$ cat config.mk
export PLATFORM = ihp-sg13g2
export DESIGN_NAME = fetch_unit
export DESIGN_NICKNAME = d
export VERILOG_FILES = /design/src/rtl/fetch_unit.sv
export SDC_FILE = /design/constraint.sdc
export NUM_CORES = 1
export LEC_CHECK = 0
export BUFFER_PORTS_ARGS = -buffer_cell sg13g2_buf_2
export CAP_MARGIN = 20
export CORE_MARGIN = 20
export CORE_UTILIZATION = 25
export CTS_BUF_LIST = sg13g2_buf_16
export CTS_CLUSTER_SIZE = 8
export DETAILED_ROUTE_END_ITERATION = 10
export GPL_TIMING_DRIVEN = 0
export MAX_ROUTING_LAYER = Metal4
export PLACE_DENSITY = 0.45
export SLEW_MARGIN = 25
export SYNTH_ARGS = -nofsm -noshare
export SYNTH_HDL_FRONTEND = slang
export SYNTH_SLANG_ARGS = --single-unit
export TNS_END_PERCENT = 50
$ cat constraint.sdc
create_clock -name clk -period 1.4 [get_ports clk]
set_clock_uncertainty 0.1 [all_clocks]
set_input_delay 0.35 -clock clk [delete_from_list [all_inputs] [get_ports clk]]
set_output_delay 0.35 -clock clk [all_outputs]
set_load 0.02 [all_outputs]
$ cat src/rtl/fetch_unit.sv
// Program counter and fetch stage feeding the instruction memory and decode.
// Optional FETCH_COUNT_EN builds a delivered-instruction counter on fetch_count.
module fetch_unit #(
    parameter int unsigned MEM_DEPTH = 12,
    parameter int unsigned RESET_PC  = 0
) (
    input  logic        clk,
    input  logic        rst,
    input  logic        stall,
    input  logic        branch_taken,
    input  logic [15:0] branch_target,
    input  logic        jump,
    input  logic [15:0] jump_target,
    output logic [15:0] imem_addr,
    input  logic [31:0] imem_data,
    output logic [31:0] instr,
    output logic [15:0] instr_pc,
    output logic        instr_valid,
    output logic        addr_err,
    output logic [15:0] fetch_count
);

    localparam int unsigned AW = 16;
    localparam int unsigned DW = 32;

    localparam logic [1:0] ST_BOOT = 2'd0;
    localparam logic [1:0] ST_RUN  = 2'd1;
    localparam logic [1:0] ST_ERR  = 2'd2;

    localparam logic [AW-1:0] LAST_PC  = AW'(MEM_DEPTH - 1);
    localparam logic [AW-1:0] RST_PC   = AW'(RESET_PC);
    localparam logic [AW:0]   DEPTH_WD = (AW + 1)'(MEM_DEPTH);

    logic [1:0]    state_q, state_d;
    logic [AW-1:0] pc_q, pc_d;
    logic [DW-1:0] instr_q, instr_d;
    logic [AW-1:0] instr_pc_q, instr_pc_d;
    logic          valid_q, valid_d;
    logic          err_q, err_d;

    logic          redirect;
    logic [AW-1:0] target;
    logic          target_ok;

    // Jump has priority; the range check only ever sees the winning target.
    assign redirect  = jump | branch_taken;
    assign target    = jump ? jump_target : branch_target;
    assign target_ok = {1'b0, target} < DEPTH_WD;

    always_ff @(posedge clk) begin
        if (rst) begin
            state_q    <= ST_BOOT;
            pc_q       <= RST_PC;
            instr_q    <= '0;
            instr_pc_q <= '0;
            valid_q    <= 1'b0;
            err_q      <= 1'b0;
        end else begin
            state_q    <= state_d;
            pc_q       <= pc_d;
            instr_q    <= instr_d;
            instr_pc_q <= instr_pc_d;
            valid_q    <= valid_d;
            err_q      <= err_d;
        end
    end

    always_comb begin
        state_d    = state_q;
        pc_d       = pc_q;
        instr_d    = instr_q;
        instr_pc_d = instr_pc_q;
        valid_d    = valid_q;
        err_d      = err_q;
        case (state_q)
            // Memory loads its image on the first edge, so nothing is fetched yet.
            ST_BOOT: state_d = ST_RUN;
            ST_RUN: begin
                if (redirect) begin
                    valid_d = 1'b0;
                    if (target_ok) begin
                        pc_d = target;
                    end else begin
                        state_d = ST_ERR;
                        err_d   = 1'b1;
                        pc_d    = '0;
                    end
                end else if (!stall) begin
                    instr_d    = imem_data;
                    instr_pc_d = pc_q;
                    valid_d    = 1'b1;
                    pc_d       = (pc_q == LAST_PC) ? '0 : pc_q + AW'(1);
                end
            end
            ST_ERR: begin
                pc_d    = '0;
                valid_d = 1'b0;
                err_d   = 1'b1;
            end
            default: state_d = ST_BOOT;
        endcase
    end

`ifdef FETCH_COUNT_EN
    logic          load;
    logic [AW-1:0] count_q;

    assign load = (state_q == ST_RUN) && !redirect && !stall;

    always_ff @(posedge clk) begin
        if (rst) begin
            count_q <= '0;
        end else if (load) begin
            count_q <= count_q + AW'(1);
        end
    end

    assign fetch_count = count_q;
`else
    assign fetch_count = 16'h0000;
`endif

    assign imem_addr   = pc_q;
    assign instr       = instr_q;
    assign instr_pc    = instr_pc_q;
    assign instr_valid = valid_q;
    assign addr_err    = err_q;

endmodule
**After elaboration in Yosys (flattened, before gate mapping)**

Cells that the tools add are included.

- Add/sub/neg operators: 1
- Order comparisons: 1
- Eq/ne operators: 6
- Mux-type cells: 15
- Bitwise gates (word level): 4
- Reductions and logical operators: 6

Operators by type and width:

| operator | count |
|---|---|
| 16-bit 2-to-1 mux | 5 |
| 16-bit one-hot mux with 2 select lines | 1 |
| 16-bit by 1-bit adder with 16-bit output (second input constant) | 1 |
| 16-bit by 4-bit == test with 1-bit output (second input constant) | 1 |
| 16-bit by 4-bit < comparator with 1-bit output (second input constant) | 1 |
| 3-bit AND reduction | 3 |
| 2-bit one-hot mux with 3 select lines | 1 |
| 1-bit 2-to-1 mux | 4 |
| 2-bit 2-to-1 mux | 2 |
| 2-bit inequality test (second input constant) | 2 |
| 1-bit one-hot mux with 2 select lines | 2 |
| 3-bit inequality test (second input constant) | 1 |
| 1-bit NOT | 3 |
| 2-bit by 1-bit == test with 1-bit output (second input constant) | 1 |
| 2-bit == test (second input constant) | 1 |
| 2-bit logical NOT | 1 |
| 2-bit AND reduction | 1 |
| 2-bit nonzero test | 1 |
| 1-bit bitwise OR | 1 |

- Flip-flop bits (word level): 68
- Output and inout bits: 82

**Depth between registers and ports, before layout**

Gate-level depths: netlist of the first run.

- Word-level depth: 5
- Depth in mapped cells: 7
- Gate-level depth less buffers: 5

**Worst setup path before layout of the first run**

OpenSTA, ideal clock, no wires.

- Kind: register to register
- From: register pc_q[3], in the netlist imem_addr[3]
- To: register pc_q[15], in the netlist imem_addr[15]
- Arrival time: 1.181 ns
- Data required time: 1.179 ns
- Path slack: -0.002 ns
- Stages on the path, launching flop included: 7
- Path buffers: 1
- Clock period less this slack: 1.402 ns
- Path through: dfrbpq_1 -> buf_8 -> nand4_1 -> nor4_2 -> nand4_1 -> or4_1 -> nand3_1

- Cells in the longest elaborated chain, start to end: 5
- Elaborated cells on any way between the ends: 6

Ends and longest elaborated chain:

| what | RTL line | source |
|---|---|---|
| start, declared | 35 | `logic [AW-1:0] pc_q, pc_d;` |
| start signal, assigned | 60 | `pc_q <= pc_d;` |
| 16-bit by 1-bit adder with 16-bit output or 16-bit by 4-bit == test with 1-bit output (tied branches) | 92 | `pc_d = (pc_q == LAST_PC) ? '0 : pc_q + AW'(1);` |
| 16-bit 2-to-1 mux (*) | 92 |  |
| 16-bit 2-to-1 mux (*) | 88 | `end else if (!stall) begin` |
| 16-bit 2-to-1 mux (*) | 79 | `if (redirect) begin` |
| 16-bit one-hot mux with 2 select lines (*) | 75 | `case (state_q)` |

Every way passes the cells marked *; elsewhere a longest branch is shown, timed or not. The select of a mux whose other input is x is not followed.
A chain may end at the register's enable or synchronous reset.

**Worst setup path after layout of the first run**

- From: register pc_q[3], in the netlist imem_addr[3]
- To: register pc_q[13], in the netlist imem_addr[13]

Same word-level chain as after synthesis.

==> flow_metrics.env, run 1 <==
export IMPL_cp_end_kind="flop"
export IMPL_yosysSeqAreaShare=0.535
export IMPL_syn_avg_cell_area_sq_um=15.4
export IMPL_cp_required_ps=1400
export IMPL_postSynthCellCount=403
export IMPL_vdd_ir_drop_max_v=0.00949
export IMPL_dieArea_sq_um=39100
export IMPL_die_x_um=198
export IMPL_drive_gt1_frac=0.274
export IMPL_drt_iter0_markers=108
export IMPL_final_hold_viol_count=0
export IMPL_track_usage=0.0851
export IMPL_firstDrtPassIters=4
export IMPL_cts_root_buffer="buf_16"
export IMPL_swShare=0.174
export IMPL_grt_pass1_vias=3726
export IMPL_std_cell_rows=41
export IMPL_cts_max_level=4
export IMPL_seq_power_share=0.486
export IMPL_timing_worst_setup_path_type="reg -> reg"
export IMPL_cts_buffer_depth=2
export IMPL_p_comb_frac=0.063
export IMPL_ant_nets=0
export IMPL_drc=0
export IMPL_yosys_warnings=1
export IMPL_tightest_slew_ps=211
export IMPL_drv_fanout=1
export IMPL_pin_count=151
export IMPL_dp_hpwl_mm=14.2
export IMPL_fmax_mhz=731
export IMPL_antenna_found_initial=0
export IMPL_utilization=0.383
export IMPL_routedWlPerCell_um=25.7
export IMPL_numCtsBuffers=17
export IMPL_hold_path_class="reg -> reg"
export IMPL_gr_total_overflow=0
export IMPL_cts_tree="built"
export IMPL_num_antenna_cells=0
export IMPL_setup_violations=0
export IMPL_yosysUniqueCellTypes=27
export IMPL_tns_ps=0
export IMPL_gp_congestion=0.729
export IMPL_syn_to_final_growth_pct=50.2
export IMPL_finalCritPeriodShare=0.978
export IMPL_fillerInstances=1626
export IMPL_syn_area_sq_um=6230
export IMPL_total_power_uw=5570
export IMPL_coreArea_sq_um=24400
export IMPL_dr_total_vias=3454
export IMPL_power_density_nw_per_um2=596
export IMPL_cp_max_fo=5
export IMPL_worst_ep_arrival_time_ps=1360
export IMPL_power_switching_uw=967
export IMPL_clock_latency_ps=220
export IMPL_nNetsFinal=745
export IMPL_grt_pass1_wl_mm=26.3
export IMPL_maxCapViolations=0
export IMPL_maxSlewHeadroom=0.916
export IMPL_via_per_inst=5.03
export IMPL_rsz0062_at_grt="yes"
export IMPL_io_buffer_count=133
export IMPL_worst_setup_path_start_kind="flop"
export IMPL_p_int_uw=4600
export IMPL_status="complete, but fails checks"
export IMPL_start_util=0.255
export IMPL_slew_violations=0
export IMPL_violations="fanout limit"
export IMPL_ys_ff_latch=68
export IMPL_final_min_clock_period_ps=1370
export IMPL_hold_buffers=0
export IMPL_nWellTaps=0
export IMPL_clkPwrFrac=0.451
export IMPL_clk_pin_slew_ps=20
export IMPL_die_y_um=198
export IMPL_grt_max_degree=17
export IMPL_p_leak_uw=0.978
export IMPL_final_cell_mix="buf_2, nand2_1, tiehi"
export IMPL_wl_mm=17.6
export IMPL_clock_sinks=68
export IMPL_final_common_cell="buf_2"
[power groups by stage]
| stage | registers (uW) | clock network, uW | logic [uW] |
|---|---|---|---|
| finish | 2710 | 2510 | 352 |
| global route | 2710 | 2660 | 393 |
| CTS | 2710 | 2570 | 345 |
| detailed placement | 2730 | 0 | 333 |
| global placement | 2730 | 0 | 317 |
| floorplan | 2740 | 0 | 165 |
[logic make-up (layout without fill, tap and decap cells)]
| group | Yosys count | count (layout) | synth area share |
|---|---|---|---|
| AO/OA/AOI/OAI | 96 | 96 | 0.147 |
| XOR/XNOR | 2 | 2 | 0.00466 |
| buffers and inverters | 49 | 250 | 0.0574 |
| flip-flops | 68 | 68 | 0.535 |
| multiplexers | 2 | 2 | 0.00583 |
| other | 2 | 84 | 0.00233 |
| AND/OR/NAND/NOR | 184 | 184 | 0.248 |
[path summary, 6_finish.rpt]
path	start	end	slack, ps	cells past startpoint
max	imem_addr[3]$_SDFFE_PP0P_	imem_addr[13]$_SDFFE_PP0P_	30	8
min	instr[30]$_SDFFE_PP0P_	instr[30]$_SDFFE_PP0P_	190	2
max reg2reg	imem_addr[3]$_SDFFE_PP0P_	imem_addr[13]$_SDFFE_PP0P_	30	8
min reg2reg	instr[30]$_SDFFE_PP0P_	instr[30]$_SDFFE_PP0P_	190	2
[synthesized netlist by cell type]
cell,instances,area (sq um)
a21o_1,8,102
nor2_1,15,109
dfrbpq_1,68,3330
nor4_1,9,98.0
xnor2_1,1,14.5
nor4_2,2,43.5
nand3_1,9,81.6
nor2b_1,4,36.3
nand4_1,13,142
buf_8,1,23.6
tielo,1,7.26
tiehi,1,7.26
o21ai_1,17,154
a22oi_1,2,21.7
nand3b_1,4,50.8
or2_1,3,27.2
nor3_1,11,99.8
a21oi_1,67,608
inv_1,8,43.5
nand2b_1,4,36.3
nand2_1,105,762
a221oi_1,2,29.0
xor2_1,1,14.5
buf_1,40,290
and2_1,3,27.2
mux2_1,2,36.3
or4_1,2,29.0
[metal layers]
layer / routed length [um] / track usage / part of all wire / up-vias
Metal4: 203 / 0 / 0.012 / 0
Metal1: - / - / - / 1897
Metal3: 8220 / 0.101 / 0.47 / 21
Metal5: 0 / - / 0 / -
Metal2: 9220 / 0.149 / 0.52 / 1536
[what timing repair did]
action / in CTS / in global routing
resized for setup: 32 / 17
setup buffers: 12 / 6
cloned: 0 / 0
endpoints found under the setup margin: 66 / 56
pin swaps: 8 / 9
[through the flow]
stage / instance area (sq um) / std cells / setup WS [ps] / hold WS [ps]
floorplan: 6820 / 485 / 19.0 / 198
global placement: 8030 / 618 / -400 / 185
detailed placement: 8210 / 643 / -556 / 190
CTS: 9260 / 683 / 0.657 / 181
global route: 9350 / 686 / -46.4 / 155
finish: 9350 / 686 / 31.4 / 193
[flip-flops by register name, indices dropped and copies added, names as in the netlist]
register / cells
state_q: 2
instr: 32
instr_valid: 1
instr_pc: 16
imem_addr: 16
addr_err: 1
[critical path, stage by stage, from the launching register on]
cell,delay (ps)
dfrbpq_2,210
buf_16,80
nand4_1,100
buf_2,110
nor4_2,150
buf_2,130
nand3_1,120
a21o_1,150
a21o_1,110
[cell type report]
class / count / area [sq um] / area share
multi-input combinational: 284 / 2560 / 0.274
buffer: 37 / 288 / 0.0308
timing repair buffer: 176 / 1680 / 0.179
tie: 84 / 610 / 0.0652
sequential: 68 / 3340 / 0.357
inverter: 8 / 43.5 / 0.00466
clock inverter: 12 / 65.3 / 0.00698
clock buffer: 17 / 771 / 0.0825
(Power assumes the default switching activity.)
==> run 2: changes to the inputs <==
--- a/config.mk
+++ b/config.mk
@@ -14,8 +14,8 @@
 export DETAILED_ROUTE_END_ITERATION = 10
 export GPL_TIMING_DRIVEN = 0
 export MAX_ROUTING_LAYER = Metal4
-export PLACE_DENSITY = 0.45
-export SLEW_MARGIN = 25
+export PLACE_DENSITY = 0.43
+export SLEW_MARGIN = 20
 export SYNTH_ARGS = -nofsm -noshare
 export SYNTH_HDL_FRONTEND = slang
 export SYNTH_SLANG_ARGS = --single-unit
==> constraint.sdc (replaced) <==
create_clock -name clk -period 1.36 [get_ports clk]
set_clock_uncertainty 0.1 [all_clocks]
set_input_delay 0.34 -clock clk [delete_from_list [all_inputs] [get_ports clk]]
set_output_delay 0.34 -clock clk [all_outputs]
set_load 0.02 [all_outputs]
==> run 2 against run 1 <==
Effect of this change:
- the flow still finishes with violations (fanout limit)
- clock power rose by 2%
- wire length barely moved
- combinational power rose by 5.7%
- global-route usage rose by 0.12 points
- first-iteration DRC count rose by 26%
- sequential cell count did not move
- fmax rose by 4.9%
- largest cell class unchanged
==> flow_metrics.env, run 2 (synthesis results as in run 1) <==
export IMPL_pin_count=151
export IMPL_vdd_ir_drop_max_v=0.00663
export IMPL_worst_ep_arrival_time_ps=1300
export IMPL_place_area_sq_um=8210
export IMPL_grt_pass1_wl_mm=26.7
export IMPL_die_x_um=198
export IMPL_worst_r2r_startpoint="imem_addr[2]$_SDFFE_PP0P_"
export IMPL_fillerInstances=1626
export IMPL_dp_cells=643
export IMPL_std_cell_rows=41
export IMPL_power_switching_uw=984
export IMPL_via_per_inst=4.97
export IMPL_coreArea_sq_um=24400
export IMPL_path_cells="nand4_1, buf_2, nor4_2, buf_2, nand4_1, buf_2, nand3b_1, o21ai_1"
export IMPL_violations="fanout limit"
export IMPL_hold_path_class="in -> reg"
export IMPL_finalCritPeriodShare=0.960
export IMPL_swShare=0.172
export IMPL_num_antenna_cells=0
export IMPL_hold_start="imem_data[4]"
export IMPL_final_hold_viol_count=0
export IMPL_nNetsFinal=750
export IMPL_metal2_length_mm=9.06
export IMPL_p_int_uw=4750
export IMPL_nWellTaps=0
export IMPL_ant_nets=0
export IMPL_cts_root_buffer="buf_16"
export IMPL_firstDrtPassIters=4
export IMPL_track_usage=0.0863
export IMPL_final_area_sq_um=9380
export IMPL_clock_latency_ps=220
export IMPL_route_metal4_wl_um=217
export IMPL_min_to="instr[4]$_SDFFE_PP0P_"
export IMPL_slowest_delay_ps=220
export IMPL_cp_max_fo=6
export IMPL_drc=0
export IMPL_gp_congestion=0.741
export IMPL_top_layer_used="Metal4"
export IMPL_finalNonFillerCells=691
export IMPL_routedWlPerCell_um=25.5
export IMPL_cp_slowest_cell="dfrbpq_1"
export IMPL_syn_to_final_growth_pct=50.7
export IMPL_cp_end_kind="flop"
export IMPL_start_util=0.255
export IMPL_rr_endpoint="imem_addr[14]$_SDFFE_PP0P_"
export IMPL_drv_fanout=1
export IMPL_dieArea_sq_um=39100
export IMPL_dr_total_vias=3436
export IMPL_worst_setup_path_start_kind="flop"
export IMPL_numCtsBuffers=17
export IMPL_rrSetupSlack_ps=50
export IMPL_cp_required_ps=1350
export IMPL_die_y_um=198
export IMPL_maxSlewHeadroom=0.902
export IMPL_tns_ps=0
export IMPL_hold_buffers=0
export IMPL_drt_iter0_markers=136
export IMPL_clk_pin_slew_ps=20
export IMPL_holdWs_ps=188
export IMPL_rsz0062_at_grt="yes"
export IMPL_drive_gt1_frac=0.276
export IMPL_timing_worst_setup_path_type="reg -> reg"
export IMPL_gr_total_overflow=0
export IMPL_seq_power_share=0.487
export IMPL_final_cell_mix="buf_2, nand2_1, tiehi"
export IMPL_fmax_mhz=766
export IMPL_cts_buffer_depth=2
export IMPL_tightest_slew_ps=245
export IMPL_wl_metal3_mm=8.35
export IMPL_r2r_cells=8
export IMPL_status="complete, but fails checks"
export IMPL_antenna_found_initial=0
export IMPL_hold_path_depth=3
export IMPL_cts_tree="built"
export IMPL_wl_mm=17.6
export IMPL_setup_violations=0
export IMPL_final_min_clock_period_ps=1310
export IMPL_p_comb_frac=0.065
export IMPL_final_common_cell="buf_2"
export IMPL_cts_max_level=4
export IMPL_largest_reg_flops=32
export IMPL_clock_sinks=68
export IMPL_slew_violations=0
export IMPL_pre_cts_slack_ps=-548
export IMPL_p_leak_uw=0.976
export IMPL_clkPwrFrac=0.449
export IMPL_setup_slack_ps=55.0
export IMPL_power_density_nw_per_um2=611
export IMPL_grt_max_degree=17
export IMPL_dp_hpwl_mm=14.3
export IMPL_maxCapViolations=0
export IMPL_grt_pass1_vias=3771
export IMPL_io_buffer_count=133
export IMPL_cp_common_cell="buf_2"
[run 2: cell count changes in the layout (fill, tap and decap cells not counted), moves of 2 or more]
cell,previous run,this run
buf_1,56,62
dfrbpq_1,64,58
dfrbpq_2,4,10
buf_8,3,5
nor2_1,12,14
nor2_2,3,1
[run 2: power by group through the flow]
stage / Sequential, uW / Clock (uW) / Combinational, uW
floorplan: 2820 / 0 / 170
global placement: 2810 / 0 / 328
detailed placement: 2810 / 0 / 344
CTS: 2790 / 2630 / 356
global route: 2790 / 2730 / 417
finish: 2790 / 2570 / 372
[run 2: repair_timing]
action                                  CTS  global route
endpoints found under the setup margin   61            43
endpoints found under the hold margin     0             0
resized for setup                        35            19
setup buffers                            10            14
pin swaps                                 6             4
[run 2: worst max-delay path by stage]
stage	start	to	slack [ps]
2_1_floorplan	jump	imem_addr[8]$_SDFFE_PP0P_	-10
3_3_place_gp	jump	imem_addr[8]$_SDFFE_PP0P_	-430
3_5_place_dp	jump	instr_pc[6]$_SDFFE_PP0P_	-550
4_1_cts	imem_addr[8]$_SDFFE_PP0P_	imem_addr[15]$_SDFFE_PP0P_	2
5_1_grt	imem_addr[10]$_SDFFE_PP0P_	imem_addr[14]$_SDFFE_PP0P_	-40
6_report	imem_addr[2]$_SDFFE_PP0P_	imem_addr[14]$_SDFFE_PP0P_	50
[run 2: cell type report]
class	count	area, sq um	area share
Sequential cell	68	3350	0.357
Tie cell	84	610	0.0650
Inverter	8	43.5	0.00464
Buffer	37	281	0.0300
Timing Repair Buffer	181	1710	0.182
Clock buffer	17	771	0.0822
Multi-Input combinational cell	284	2550	0.272
Clock inverter	12	65.3	0.00696
[run 2: metal layers]
metal	vias up	global-route usage
Metal1	1901	-
Metal2	1498	0.148
Metal3	37	0.105
Metal4	0	0
Metal5	-	-
[run 2: worst max-delay path: cells and delay by family, from the launching register on]
family	cells	cell delay [ps]
buffers and inverters	3	370
AO/OA/AOI/OAI	1	40
AND/OR/NAND/NOR	4	460
flip-flops	1	220
[run 2: metrics by stage]
| step | utilization | power, uW |
|---|---|---|
| 6_report | 0.384 | 5730 |
| 5_1_grt | 0.384 | 5940 |
| 4_1_cts | 0.378 | 5780 |
| 3_5_place_dp | 0.337 | 3150 |
| 3_3_place_gp | 0.329 | 3130 |
| 2_1_floorplan | - | 2990 |
